==> src/rtl/alu_pkg.sv <==
// Shared decode constants, ALU op encodings and issue FSM states.
// No logic: constants and pure decode helpers only.
package alu_pkg;

   localparam logic [5:0] OP_RTYPE = 6'd0;
   localparam logic [5:0] OP_ADDI  = 6'd8;
   localparam logic [5:0] OP_ANDI  = 6'd12;

   localparam logic [5:0] FN_SLL = 6'd0;
   localparam logic [5:0] FN_SRL = 6'd2;
   localparam logic [5:0] FN_SRA = 6'd3;
   localparam logic [5:0] FN_ADD = 6'd32;
   localparam logic [5:0] FN_SUB = 6'd34;
   localparam logic [5:0] FN_AND = 6'd36;
   localparam logic [5:0] FN_OR  = 6'd37;
   localparam logic [5:0] FN_SLT = 6'd42;

   localparam logic [1:0] ALUOP_ADD   = 2'd0;
   localparam logic [1:0] ALUOP_AND   = 2'd1;
   localparam logic [1:0] ALUOP_RTYPE = 2'd2;

   typedef enum logic [1:0] {IDLE, DECODE, EXEC, WB} state_t;

   function automatic logic is_shift(input logic [5:0] fn);
      return fn inside {FN_SLL, FN_SRL, FN_SRA};
   endfunction

   function automatic logic is_legal(input logic [5:0] opc, input logic [5:0] fn);
      if (opc == OP_RTYPE)
         return fn inside {FN_SLL, FN_SRL, FN_SRA, FN_ADD, FN_SUB, FN_AND, FN_OR, FN_SLT};
      return (opc == OP_ADDI) || (opc == OP_ANDI);
   endfunction

endpackage

==> src/rtl/alu_regfile.sv <==
// 32x32 register file, R0 hard-wired to zero, three combinational read ports.
// Write lands on the clock edge; reads in the same cycle see the old value.
module alu_regfile (
   input  logic        clk,
   input  logic        rst_n,
   input  logic [4:0]  rs_addr,
   input  logic [4:0]  rt_addr,
   input  logic [4:0]  dbg_addr,
   output logic [31:0] rs_data,
   output logic [31:0] rt_data,
   output logic [31:0] dbg_data,
   input  logic        we,
   input  logic [4:0]  waddr,
   input  logic [31:0] wdata
);

   logic [31:0] mem_q [32];
   logic [31:0] mem_d [32];

   always_comb begin
      mem_d = mem_q;
      if (we && (waddr != 5'd0))
         mem_d[waddr] = wdata;
   end

   always_ff @(posedge clk or negedge rst_n) begin
      if (!rst_n) begin
         for (int i = 0; i < 32; i++)
            mem_q[i] <= '0;
      end else begin
         mem_q <= mem_d;
      end
   end

   assign rs_data  = (rs_addr  == 5'd0) ? '0 : mem_q[rs_addr];
   assign rt_data  = (rt_addr  == 5'd0) ? '0 : mem_q[rt_addr];
   assign dbg_data = (dbg_addr == 5'd0) ? '0 : mem_q[dbg_addr];

endmodule

==> src/rtl/alu_issue_ctrl.sv <==
// Single-issue MIPS ALU sequencer: decode, drive external ALU, write back.
// Accept to done = 2+EXEC_WAIT cycles; instr_ready only in IDLE, one instruction in flight.
module alu_issue_ctrl
   import alu_pkg::*;
#(
   parameter int EXEC_WAIT = 1
) (
   input  logic               clk,
   input  logic               rst_n,
   input  logic               instr_valid,
   input  logic [31:0]        instr,
   output logic               instr_ready,
   output logic signed [31:0] alu_in1,
   output logic signed [31:0] alu_in2,
   output logic [4:0]         alu_shamt,
   output logic [1:0]         alu_op,
   output logic [5:0]         alu_funct,
   output logic [5:0]         alu_opcode,
   input  logic [31:0]        alu_result,
   output logic               done,
   output logic               exc_ovf,
   output logic               exc_illegal,
   output logic [5:0]         exc_opcode,
   input  logic [4:0]         dbg_raddr,
   output logic [31:0]        dbg_rdata
);

   localparam int CW = (EXEC_WAIT > 1) ? $clog2(EXEC_WAIT) : 1;

   state_t        state_q, state_d;
   logic [31:0]   instr_q, instr_d;
   logic [CW-1:0] cnt_q, cnt_d;
   logic [31:0]   alu_in1_q, alu_in1_d, alu_in2_q, alu_in2_d;
   logic [4:0]    alu_shamt_q, alu_shamt_d;
   logic [1:0]    alu_op_q, alu_op_d;
   logic [5:0]    alu_funct_q, alu_funct_d, alu_opcode_q, alu_opcode_d;
   logic [31:0]   res_q, res_d;
   logic          ovf_q, ovf_d;
   logic [4:0]    dest_q, dest_d;
   logic          exc_illegal_q, exc_illegal_d;
   logic [5:0]    exc_opcode_q, exc_opcode_d;

   logic [5:0]  opc, fn;
   logic [4:0]  rs, rt, rd, shamt;
   logic [15:0] imm;
   logic [31:0] rs_data, rt_data;
   logic        is_add, is_sub, ovf_now, we;

   assign opc   = instr_q[31:26];
   assign rs    = instr_q[25:21];
   assign rt    = instr_q[20:16];
   assign rd    = instr_q[15:11];
   assign shamt = instr_q[10:6];
   assign fn    = instr_q[5:0];
   assign imm   = instr_q[15:0];

   // Overflow judged on the held operands against the result being sampled.
   assign is_add  = (alu_op_q == ALUOP_ADD) ||
                    ((alu_op_q == ALUOP_RTYPE) && (alu_funct_q == FN_ADD));
   assign is_sub  = (alu_op_q == ALUOP_RTYPE) && (alu_funct_q == FN_SUB);
   assign ovf_now = (is_add && (alu_in1_q[31] == alu_in2_q[31]) && (alu_result[31] != alu_in1_q[31])) ||
                    (is_sub && (alu_in1_q[31] != alu_in2_q[31]) && (alu_result[31] != alu_in1_q[31]));

   alu_regfile u_regfile (
      .clk      (clk),
      .rst_n    (rst_n),
      .rs_addr  (rs),
      .rt_addr  (rt),
      .dbg_addr (dbg_raddr),
      .rs_data  (rs_data),
      .rt_data  (rt_data),
      .dbg_data (dbg_rdata),
      .we       (we),
      .waddr    (dest_q),
      .wdata    (res_q)
   );

   always_comb begin
      state_d       = state_q;
      instr_d       = instr_q;
      cnt_d         = cnt_q;
      alu_in1_d     = alu_in1_q;
      alu_in2_d     = alu_in2_q;
      alu_shamt_d   = alu_shamt_q;
      alu_op_d      = alu_op_q;
      alu_funct_d   = alu_funct_q;
      alu_opcode_d  = alu_opcode_q;
      res_d         = res_q;
      ovf_d         = ovf_q;
      dest_d        = dest_q;
      exc_illegal_d = 1'b0;
      exc_opcode_d  = exc_opcode_q;
      unique case (state_q)
         IDLE: begin
            if (instr_valid) begin
               instr_d = instr;
               state_d = DECODE;
            end
         end
         DECODE: begin
            if (is_legal(opc, fn)) begin
               alu_op_d     = (opc == OP_ADDI) ? ALUOP_ADD :
                              (opc == OP_ANDI) ? ALUOP_AND : ALUOP_RTYPE;
               alu_in1_d    = ((opc == OP_RTYPE) && is_shift(fn)) ? rt_data : rs_data;
               alu_in2_d    = (opc == OP_ADDI) ? {{16{imm[15]}}, imm} :
                              (opc == OP_ANDI) ? {16'd0, imm} :
                              is_shift(fn)     ? 32'd0 : rt_data;
               alu_shamt_d  = shamt;
               alu_funct_d  = fn;
               alu_opcode_d = opc;
               dest_d       = (opc == OP_RTYPE) ? rd : rt;
               cnt_d        = CW'(EXEC_WAIT - 1);
               state_d      = EXEC;
            end else begin
               exc_illegal_d = 1'b1;
               exc_opcode_d  = opc;
               state_d       = IDLE;
            end
         end
         EXEC: begin
            if (cnt_q == '0) begin
               res_d = alu_result;
               ovf_d = ovf_now;
               if (ovf_now)
                  exc_opcode_d = alu_opcode_q;
               state_d = WB;
            end else begin
               cnt_d = cnt_q - CW'(1);
            end
         end
         WB:      state_d = IDLE;
         default: state_d = IDLE;
      endcase
   end

   always_ff @(posedge clk or negedge rst_n) begin
      if (!rst_n) begin
         state_q       <= IDLE;
         instr_q       <= '0;
         cnt_q         <= '0;
         alu_in1_q     <= '0;
         alu_in2_q     <= '0;
         alu_shamt_q   <= '0;
         alu_op_q      <= '0;
         alu_funct_q   <= '0;
         alu_opcode_q  <= '0;
         res_q         <= '0;
         ovf_q         <= 1'b0;
         dest_q        <= '0;
         exc_illegal_q <= 1'b0;
         exc_opcode_q  <= '0;
      end else begin
         state_q       <= state_d;
         instr_q       <= instr_d;
         cnt_q         <= cnt_d;
         alu_in1_q     <= alu_in1_d;
         alu_in2_q     <= alu_in2_d;
         alu_shamt_q   <= alu_shamt_d;
         alu_op_q      <= alu_op_d;
         alu_funct_q   <= alu_funct_d;
         alu_opcode_q  <= alu_opcode_d;
         res_q         <= res_d;
         ovf_q         <= ovf_d;
         dest_q        <= dest_d;
         exc_illegal_q <= exc_illegal_d;
         exc_opcode_q  <= exc_opcode_d;
      end
   end

   assign instr_ready = rst_n && (state_q == IDLE);
   assign done        = (state_q == WB);
   assign exc_ovf     = (state_q == WB) && ovf_q;
   assign we          = (state_q == WB) && !ovf_q && (dest_q != 5'd0);
   assign exc_illegal = exc_illegal_q;
   assign exc_opcode  = exc_opcode_q;
   assign alu_in1     = alu_in1_q;
   assign alu_in2     = alu_in2_q;
   assign alu_shamt   = alu_shamt_q;
   assign alu_op      = alu_op_q;
   assign alu_funct   = alu_funct_q;
   assign alu_opcode  = alu_opcode_q;

endmodule

==> config.mk <==
export PLATFORM = ihp-sg13g2
export DESIGN_NAME = alu_issue_ctrl
export DESIGN_NICKNAME = d
export VERILOG_FILES = /design/src/rtl/alu_pkg.sv /design/src/rtl/alu_regfile.sv /design/src/rtl/alu_issue_ctrl.sv
export SDC_FILE = /design/constraint.sdc
export NUM_CORES = 2
export LEC_CHECK = 0
export BUFFER_PORTS_ARGS = -buffer_cell sg13g2_buf_2
export CAP_MARGIN = 20
export CORE_MARGIN = 18
export CORE_UTILIZATION = 30
export CTS_CLUSTER_DIAMETER = 30
export DETAILED_ROUTE_END_ITERATION = 6
export PLACE_DENSITY = 0.45
export SLEW_MARGIN = 20
export SYNTH_ARGS = -nofsm -noshare
export SYNTH_HDL_FRONTEND = slang
export SYNTH_SLANG_ARGS = --single-unit
==> constraint.sdc <==
create_clock -name clk -period 2.18 [get_ports clk]
set_clock_uncertainty 0.15 [all_clocks]
set_input_delay 0.327 -clock clk [delete_from_list [all_inputs] [get_ports clk]]
set_output_delay 0.327 -clock clk [all_outputs]
set_load 0.01 [all_outputs]
==> ihp-sg13g2_excerpts/config.mk <==
# Excerpt of ihp-sg13g2/config.mk
# The design's config.mk overrides what is set with ?=.
export DONT_USE_CELLS += \
sg13g2_lgcp_1 \
sg13g2_sighold \
sg13g2_slgcp_1 \
sg13g2_dfrbp_2
export MIN_ROUTING_LAYER    ?= Metal2
export MAX_ROUTING_LAYER    ?= Metal5
==> ihp-sg13g2_excerpts/tech.lef <==
# Excerpt of ihp-sg13g2/lef/sg13g2_tech.lef
LAYER Metal1
  TYPE ROUTING ;
  DIRECTION HORIZONTAL ;
  PITCH 0.42 ;
  WIDTH 0.16 ;
END Metal1
LAYER Metal2
  TYPE ROUTING ;
  DIRECTION VERTICAL ;
  PITCH 0.48 ;
  WIDTH 0.20 ;
END Metal2
LAYER Metal3
  TYPE ROUTING ;
  DIRECTION HORIZONTAL ;
  PITCH 0.42 ;
  WIDTH 0.20 ;
END Metal3
LAYER Metal4
  TYPE ROUTING ;
  DIRECTION VERTICAL ;
  PITCH 0.48 ;
  WIDTH 0.20 ;
END Metal4
LAYER Metal5
  TYPE ROUTING ;
  DIRECTION HORIZONTAL ;
  PITCH 0.42 ;
  WIDTH 0.20 ;
END Metal5
# Excerpt of ihp-sg13g2/lef/sg13g2_stdcell.lef
SITE CoreSite
  CLASS CORE ;
  SIZE 0.48 BY 3.78 ;
END CoreSite
==> ihp-sg13g2_excerpts/setRC.tcl <==
# Excerpt of ihp-sg13g2/setRC.tcl
# Resistance in kohm and capacitance in pF, per um of wire. Final timing uses extracted values instead.
set_layer_rc -layer Metal2 -resistance 2.53519E-03 -capacitance 1.69121E-04
set_layer_rc -layer Metal3 -resistance 1.54329E-03 -capacitance 1.82832E-04
set_layer_rc -layer Metal4 -resistance 6.31424E-04 -capacitance 1.66454E-04
set_layer_rc -layer Metal5 -resistance 6.84051E-04 -capacitance 8.57431E-05
set_wire_rc -signal -resistance 2.07259E-03 -capacitance 1.73072E-04
set_wire_rc -clock -resistance 2.48603E-03 -capacitance 1.44812E-04
==> ihp-sg13g2_excerpts/cells.lib <==
/* An excerpt, not the whole library; the values are those that the flow read. It holds, for a
   selection of cell families, the type with the most total area after synthesis. Some cells of the
   worst setup path after layout are included. Some of that path's arcs have their delay table, in
   full. Other cells, attributes and tables are omitted. */
/* ihp-sg13g2/lib/sg13g2_stdcell_typ_1p20V_25C.lib */
library (sg13g2_stdcell_typ_1p20V_25C) {
  delay_model : table_lookup;
  capacitive_load_unit (1,pf);
  leakage_power_unit : "1pW";
  time_unit : "1ns";
  voltage_unit : "1V";
  nom_temperature : 25;
  nom_voltage : 1.2;
  operating_conditions (sg13g2_stdcell_typ_1p20V_25C) {
    process : 1;
    temperature : 25;
    voltage : 1.2;
  }
  lu_table_template (TIMING_DELAY_7x7ds1) {
    variable_1 : input_net_transition;
    variable_2 : total_output_net_capacitance;
  }
  cell (sg13g2_buf_8) {
    area : 23.5872;
    cell_leakage_power : 692.69;
    pin (X) {
      direction : "output";
      function : "A";
      max_capacitance : 2.4;
    }
    pin (A) {
      direction : "input";
      capacitance : 0.00856578;
    }
  }
  cell (sg13g2_dfrbpq_1) {
    area : 48.9888;
    cell_leakage_power : 510.516;
    pin (Q) {
      direction : "output";
      function : "IQ";
      max_capacitance : 0.3;
      timing () {
        related_pin : "CLK";
        timing_sense : non_unate;
        timing_type : rising_edge;
        cell_rise (TIMING_DELAY_7x7ds1) {
          index_1 ("0.0186, 0.0966, 0.174, 0.3294, 0.6408, 1.263, 2.5074");
          index_2 ("0.001, 0.0234, 0.039, 0.0648, 0.108, 0.18, 0.3");
          values ( \
            "0.156312, 0.221556, 0.264872, 0.336742, 0.456284, 0.655461, 0.98727", \
            "0.193883, 0.259702, 0.303134, 0.374646, 0.494267, 0.693571, 1.02603", \
            "0.219552, 0.28525, 0.328671, 0.400172, 0.519756, 0.718981, 1.05283", \
            "0.258003, 0.323679, 0.367198, 0.438686, 0.558207, 0.75734, 1.0894", \
            "0.313349, 0.378983, 0.422406, 0.494019, 0.613563, 0.812697, 1.14462", \
            "0.389671, 0.455303, 0.498808, 0.570266, 0.689911, 0.889149, 1.22102", \
            "0.492522, 0.55849, 0.601935, 0.673454, 0.793027, 0.992345, 1.32417" \
          );
        }
      }
    }
    pin (CLK) {
      direction : "input";
      capacitance : 0.00276968;
    }
    pin (D) {
      direction : "input";
      capacitance : 0.00141962;
    }
    pin (RESET_B) {
      direction : "input";
      capacitance : 0.00508666;
    }
    ff (IQ,IQN) {
      clear : "RESET_B'";
      clocked_on : "CLK";
      next_state : "D";
    }
  }
  cell (sg13g2_mux2_1) {
    area : 18.144;
    cell_leakage_power : 246.339;
    pin (X) {
      direction : "output";
      function : "(!S*A0)+(S*A1)";
      max_capacitance : 0.3;
    }
    pin (A0) {
      direction : "input";
      capacitance : 0.00278055;
    }
    pin (A1) {
      direction : "input";
      capacitance : 0.00288461;
    }
    pin (S) {
      direction : "input";
      capacitance : 0.00505031;
    }
  }
  cell (sg13g2_mux4_1) {
    area : 38.1024;
    pin (X) {
      direction : "output";
      function : "(A0*(!S0*!S1))+(A1*(S0*!S1))+(A2*(!S0*S1))+(A3*(S0*S1))";
      max_capacitance : 0.3;
      timing () {
        related_pin : "A1";
        timing_sense : positive_unate;
        timing_type : combinational;
        cell_rise (TIMING_DELAY_7x7ds1) {
          index_1 ("0.0186, 0.0966, 0.174, 0.3294, 0.6408, 1.263, 2.5074");
          index_2 ("0.001, 0.0234, 0.039, 0.0648, 0.108, 0.18, 0.3");
          values ( \
            "0.133116, 0.212433, 0.257277, 0.32967, 0.449746, 0.649602, 0.982559", \
            "0.16857, 0.248164, 0.293081, 0.36538, 0.485607, 0.685501, 1.01895", \
            "0.196474, 0.276974, 0.322002, 0.394456, 0.514723, 0.714704, 1.04956", \
            "0.240607, 0.323754, 0.368851, 0.441431, 0.561912, 0.761813, 1.09454", \
            "0.307611, 0.395377, 0.441436, 0.514182, 0.634777, 0.834591, 1.16747", \
            "0.402266, 0.501343, 0.549558, 0.622322, 0.742874, 0.942752, 1.27579", \
            "0.528671, 0.648035, 0.699841, 0.775647, 0.897158, 1.09705, 1.4301" \
          );
        }
      }
    }
    pin (A0) {
      direction : "input";
      capacitance : 0.0027824;
    }
    pin (A1) {
      direction : "input";
      capacitance : 0.00275974;
    }
    pin (A2) {
      direction : "input";
      capacitance : 0.00278105;
    }
    pin (A3) {
      direction : "input";
      capacitance : 0.00284281;
    }
    pin (S0) {
      direction : "input";
      capacitance : 0.00824878;
    }
    pin (S1) {
      direction : "input";
      capacitance : 0.00501805;
    }
  }
  cell (sg13g2_nand2_1) {
    area : 7.2576;
    pin (Y) {
      direction : "output";
      function : "!(A*B)";
      max_capacitance : 0.3;
      timing () {
        related_pin : "B";
        timing_sense : negative_unate;
        timing_type : combinational;
        cell_fall (TIMING_DELAY_7x7ds1) {
          index_1 ("0.0186, 0.0966, 0.174, 0.3294, 0.6408, 1.263, 2.5074");
          index_2 ("0.001, 0.0234, 0.039, 0.0648, 0.108, 0.18, 0.3");
          values ( \
            "0.0350609, 0.128175, 0.191859, 0.297118, 0.473446, 0.766725, 1.25585", \
            "0.0596944, 0.16506, 0.229528, 0.335047, 0.5114, 0.805367, 1.2942", \
            "0.0739712, 0.196359, 0.264002, 0.370969, 0.547623, 0.84148, 1.33094", \
            "0.0923331, 0.247586, 0.323694, 0.43819, 0.618674, 0.913244, 1.40263", \
            "0.116725, 0.327295, 0.421046, 0.55329, 0.750662, 1.05624, 1.54838", \
            "0.151386, 0.445147, 0.56843, 0.735453, 0.970356, 1.31214, 1.83084", \
            "0.202186, 0.606791, 0.781096, 1.00635, 1.30755, 1.72415, 2.31785" \
          );
        }
      }
    }
    pin (A) {
      direction : "input";
      capacitance : 0.00288593;
    }
    pin (B) {
      direction : "input";
      capacitance : 0.00297812;
    }
  }
  cell (sg13g2_nor2_1) {
    area : 7.2576;
    cell_leakage_power : 82.9235;
    pin (Y) {
      direction : "output";
      function : "!(A+B)";
      max_capacitance : 0.3;
    }
    pin (A) {
      direction : "input";
      capacitance : 0.00304068;
    }
    pin (B) {
      direction : "input";
      capacitance : 0.00291906;
    }
  }
}
; ---- Use of the excerpt's cells after synthesis
[synth_cells_by_type]
columns = cell_type, count, area_um2
row1 = dfrbpq_1, 1154, 56533.1
row2 = mux2_1, 1551, 28141.3
row3 = mux4_1, 585, 22289.9
row4 = buf_8, 183, 4316.5
row5 = nor2_1, 237, 1720.1
row6 = nand2_1, 162, 1175.7
row7 = other types (35), 1455, 14929.1
row8 = total, 5327, 129105.6

; ---- Cell delays on the worst setup path of the routed design
; Extracted parasitics: loads include the wires, and delays are computed at the effective capacitance, not at the whole load.
[layout_launch]
path_type = flip-flop to output port
launch_clock_arrival_ns = 0.4638
[layout_path_arcs]
columns = cell_type, arc, edges, input_wire_delay_ns, input_slew_ns, fanout, load_cap_pF, arc_delay_ns, out_arrival_ns
row1 = dfrbpq_1, CLK -> Q, rise -> rise, 0.0000, 0.0192, 4, 0.0272, 0.2321, 0.6959
row2 = mux4_1, A1 -> X, rise -> rise, 0.0005, 0.1161, 1, 0.0112, 0.2118, 0.9082
row3 = nand2_1, B -> Y, rise -> fall, 0.0002, 0.0650, 1, 0.0039, 0.0629, 0.9713
row4 = o21ai_1, B1 -> Y, fall -> rise, 0.0000, 0.0489, 1, 0.0209, 0.1109, 1.0822
row5 = buf_2, A -> X, rise -> rise, 0.0008, 0.2346, 1, 0.0065, 0.1403, 1.2232
row6 = mux4_1, A0 -> X, rise -> rise, 0.0001, 0.0347, 1, 0.0442, 0.2824, 1.5057
row7 = buf_2, A -> X, rise -> rise, 0.0027, 0.1905, 1, 0.0145, 0.1428, 1.6512
[layout_path_end]
arrival_ns = 1.6515
t_required_ns = 1.7030
path_slack_ns = 0.0515

==> impl_metrics.json <==
{
  "synth_top_cell_by_area": "dfrbpq_1",
  "cts.sinks": 1154,
  "rsz0062_at_grt": "yes",
  "core_um2": 429000,
  "via_per_inst": 7.55,
  "netlist.area_leader.share_pct": 43.8,
  "hp-class": "reg -> reg",
  "cp_max_fo": 4,
  "violations": "max-fanout violations",
  "p_per_area_nw_per_um2": 609,
  "final_max_slew_viol_count": 0,
  "grt_pass1_vias": 55700,
  "cap_viol_max_count": 0,
  "tns_ns": 0,
  "outcome": "complete, but fails checks",
  "nets": 6865,
  "yosys_most_used_dff": "dfrbpq_1",
  "area_growth_pct": 26.9,
  "timing.rr.end": "alu_in2[15]",
  "initial_utilization_pct": 30.1,
  "drv_fanout": 1,
  "clk_pin_slew_worst_paths_ns": 0.02,
  "critical-path-top-delay-family": "multiplexers",
  "r2r_cells": 10,
  "die_w_um": 692,
  "vias": 53400,
  "die_area_um2": 479000,
  "max_freq_mhz": 470,
  "crit_path_max_incr_delay_ns": 0.28,
  "clk_latency_ns": 0.47,
  "drt_iter0_drc": 3652,
  "clockRootBuffer": "buf_16",
  "cp-start-kind": "flop",
  "io_pins": 197,
  "grt_max_degree": 17,
  "place_ws_ns": -0.239,
  "tightest_slew_ns": 0.531,
  "diodes": 0,
  "cts_made_buffers": 434,
  "layout_common_cells": "1550 x mux2_1, 1117 x dfrbpq_1, 738 x buf_1",
  "syn_inst": 5327,
  "cts_buffer_depth": 4,
  "die_y_um": 692,
  "relSlewSlack_pct": 78.8,
  "antenna_left": 0,
  "port_buffers": 196,
  "drive_above_1_share_pct": 22.8,
  "drc": 0,
  "cp-end-kind": "output pin",
  "finalWeightedCongestion": 0.508,
  "routed_wl_um": 433000,
  "synth_cell_type_count": 41,
  "grtUsageTotal_pct": 11.2,
  "worstPathRequired_ns": 1.70,
  "grt.overflow.total": 0,
  "wl_per_cell_um": 61.2,
  "finalHoldViolCount": 0,
  "cp.buffers_inverters": 2,
  "syn_nets": 5399,
  "yosys-top-cells-area": "dfrbpq_1 44%, mux2_1 22%, mux4_1 17%",
  "post-route-period-util_pct": 97.6,
  "synth_area_per_cell_um2": 24.2,
  "num_rows": 173,
  "hold_depth": 1,
  "netlist_area_um2": 129000,
  "critPathKind": "reg -> out",
  "antenna_found_initial": 7,
  "slowest_stage": "mux4_1",
  "first_pass_iters": 7,
  "final_common_cell": "mux2_1",
  "cts_tree": "done",
  "htree_levels": 6,
  "path_cells": "mux4_1, nand2_1, o21ai_1, buf_2, mux4_1, buf_2",
  "period_needed_ns": 2.13,
  "min-delay-start": "alu_opcode[0]",
  "regToRegStartpoint": "instr_q[19]",
  "ff2ff_setup_slack_ns": 0.09,
  "yosysWarningCount": 1,
  "ir_drop_mv": 41.8,
  "dp_hpwl_um": 334000,
  "min_to": "alu_opcode[0]",
  "post-route-worst-setup-slack_ns": 0.0515,
  "leakage_nw": 18100,
  "grt_pass1_wl_um": 578000,
  "ys_seq_area_share_pct": 43.8,
  "nWellTaps": 0,
  "arrival_ns": 1.65,
  "ys_ff_latch": 1154,
  "setup_violations": 0
}
## power breakdown
group	total [mW]	switching, mW	internal (mW)
clock network	45.5	11.5	34.0
logic	21.8	11.0	10.8
registers	32.5	1.45	31.0
total	99.8	24.0	75.9
## per-stage QoR
step           total power [mW]  instance area [um^2]  hold slack [ns]  util, %  std cells
2_1_floorplan              45.6                129000            0.138        -       5327
3_3_place_gp               54.2                138000            0.128     32.1       6241
3_5_place_dp               54.2                138000            0.128     32.1       6242
4_1_cts                    99.6                163000          0.00252     38.1       7034
5_1_grt                     102                164000           0.0712     38.2       7069
6_report                   99.8                164000            0.134     38.2       7069
## what timing repair did
item / CTS / global route
endpoints found under the hold margin: 66 / 3
endpoints found under the setup margin: 37 / 46
gates resized for setup: 42 / 49
pin swaps: 5 / 17
hold buffers: 65 / 1
setup buffers: 18 / 38
## flip-flops by register name (all words and copies together), names as in the netlist
signal / flops
u_regfile.mem_q: 992
alu_in1: 32
alu_in2: 32
instr_q: 32
res_q: 32
alu_funct: 6
alu_opcode: 6
exc_opcode: 6
alu_shamt: 5
dest_q: 5
alu_op: 2
state_q: 2
exc_illegal: 1
ovf_q: 1
## area by class of cell
cell class	count	area, um^2
clock buffers	539	23100
clock inverters	173	1180
fillers	25300	265000
repair buffers	1697	19800
inverters	48	272
multi-input cells	3458	63000
flip-flops and latches	1154	56600
## cells in the mapped netlist, types with 10 or more instances
library cell and count:
a21o_1 14, a21oi_1 51, a221oi_1 74, a22oi_1 139, and2_1 34, buf_1 212, buf_16 10, buf_2 136
buf_4 126, buf_8 183, dfrbpq_1 1154, inv_1 42, mux2_1 1551, mux4_1 585, nand2_1 162, nand2b_1 82
nand3_1 83, nand3b_1 15, nand4_1 18, nor2_1 237, nor2_2 10, nor2b_1 50, nor3_1 61, nor4_1 59
o21ai_1 152, or2_1 13, or3_1 15, or4_1 15
## worst max path at each step
stage	start	to	slack, ns	cells after the start
global placement	dbg_raddr[0]	dbg_rdata[0]	-0.20	10
floorplan	dbg_raddr[2]	dbg_rdata[10]	0.34	5
CTS	u_regfile.mem_q[960]	dbg_rdata[0]	-0.1	6
global route	u_regfile.mem_q[960]	dbg_rdata[0]	-0.16	6
detailed placement	dbg_raddr[0]	dbg_rdata[0]	-0.24	10
finish	u_regfile.mem_q[832]	dbg_rdata[0]	0.05	6
## worst register-to-register path: cells and delay by family, from the launching register on
kind | cells | stage delay [ns]
buffers and inverters | 4 | 0.70
and+or+nand+nor | 3 | 0.52
DFF | 1 | 0.34
AOI/OAI and AO/OA | 3 | 0.24
## per-layer routing
layer	up-vias	track usage, %	part of all wire (%)	wire (um)
Metal1	25000	-	-	-
Metal4	37	0.596	3.6	15400
Metal2	26900	25.0	48	207000
Metal3	1446	19.8	49	210000
Metal5	-	0.0229	0.14	588
## logic make-up after synthesis
group,share of synthesized area (%)
mux,39.1
buf+inv,7.47
simple gates,6.03
flops,43.8
xor+xnor,0.0225
compound gates,3.63
(Power assumes the default switching activity.)
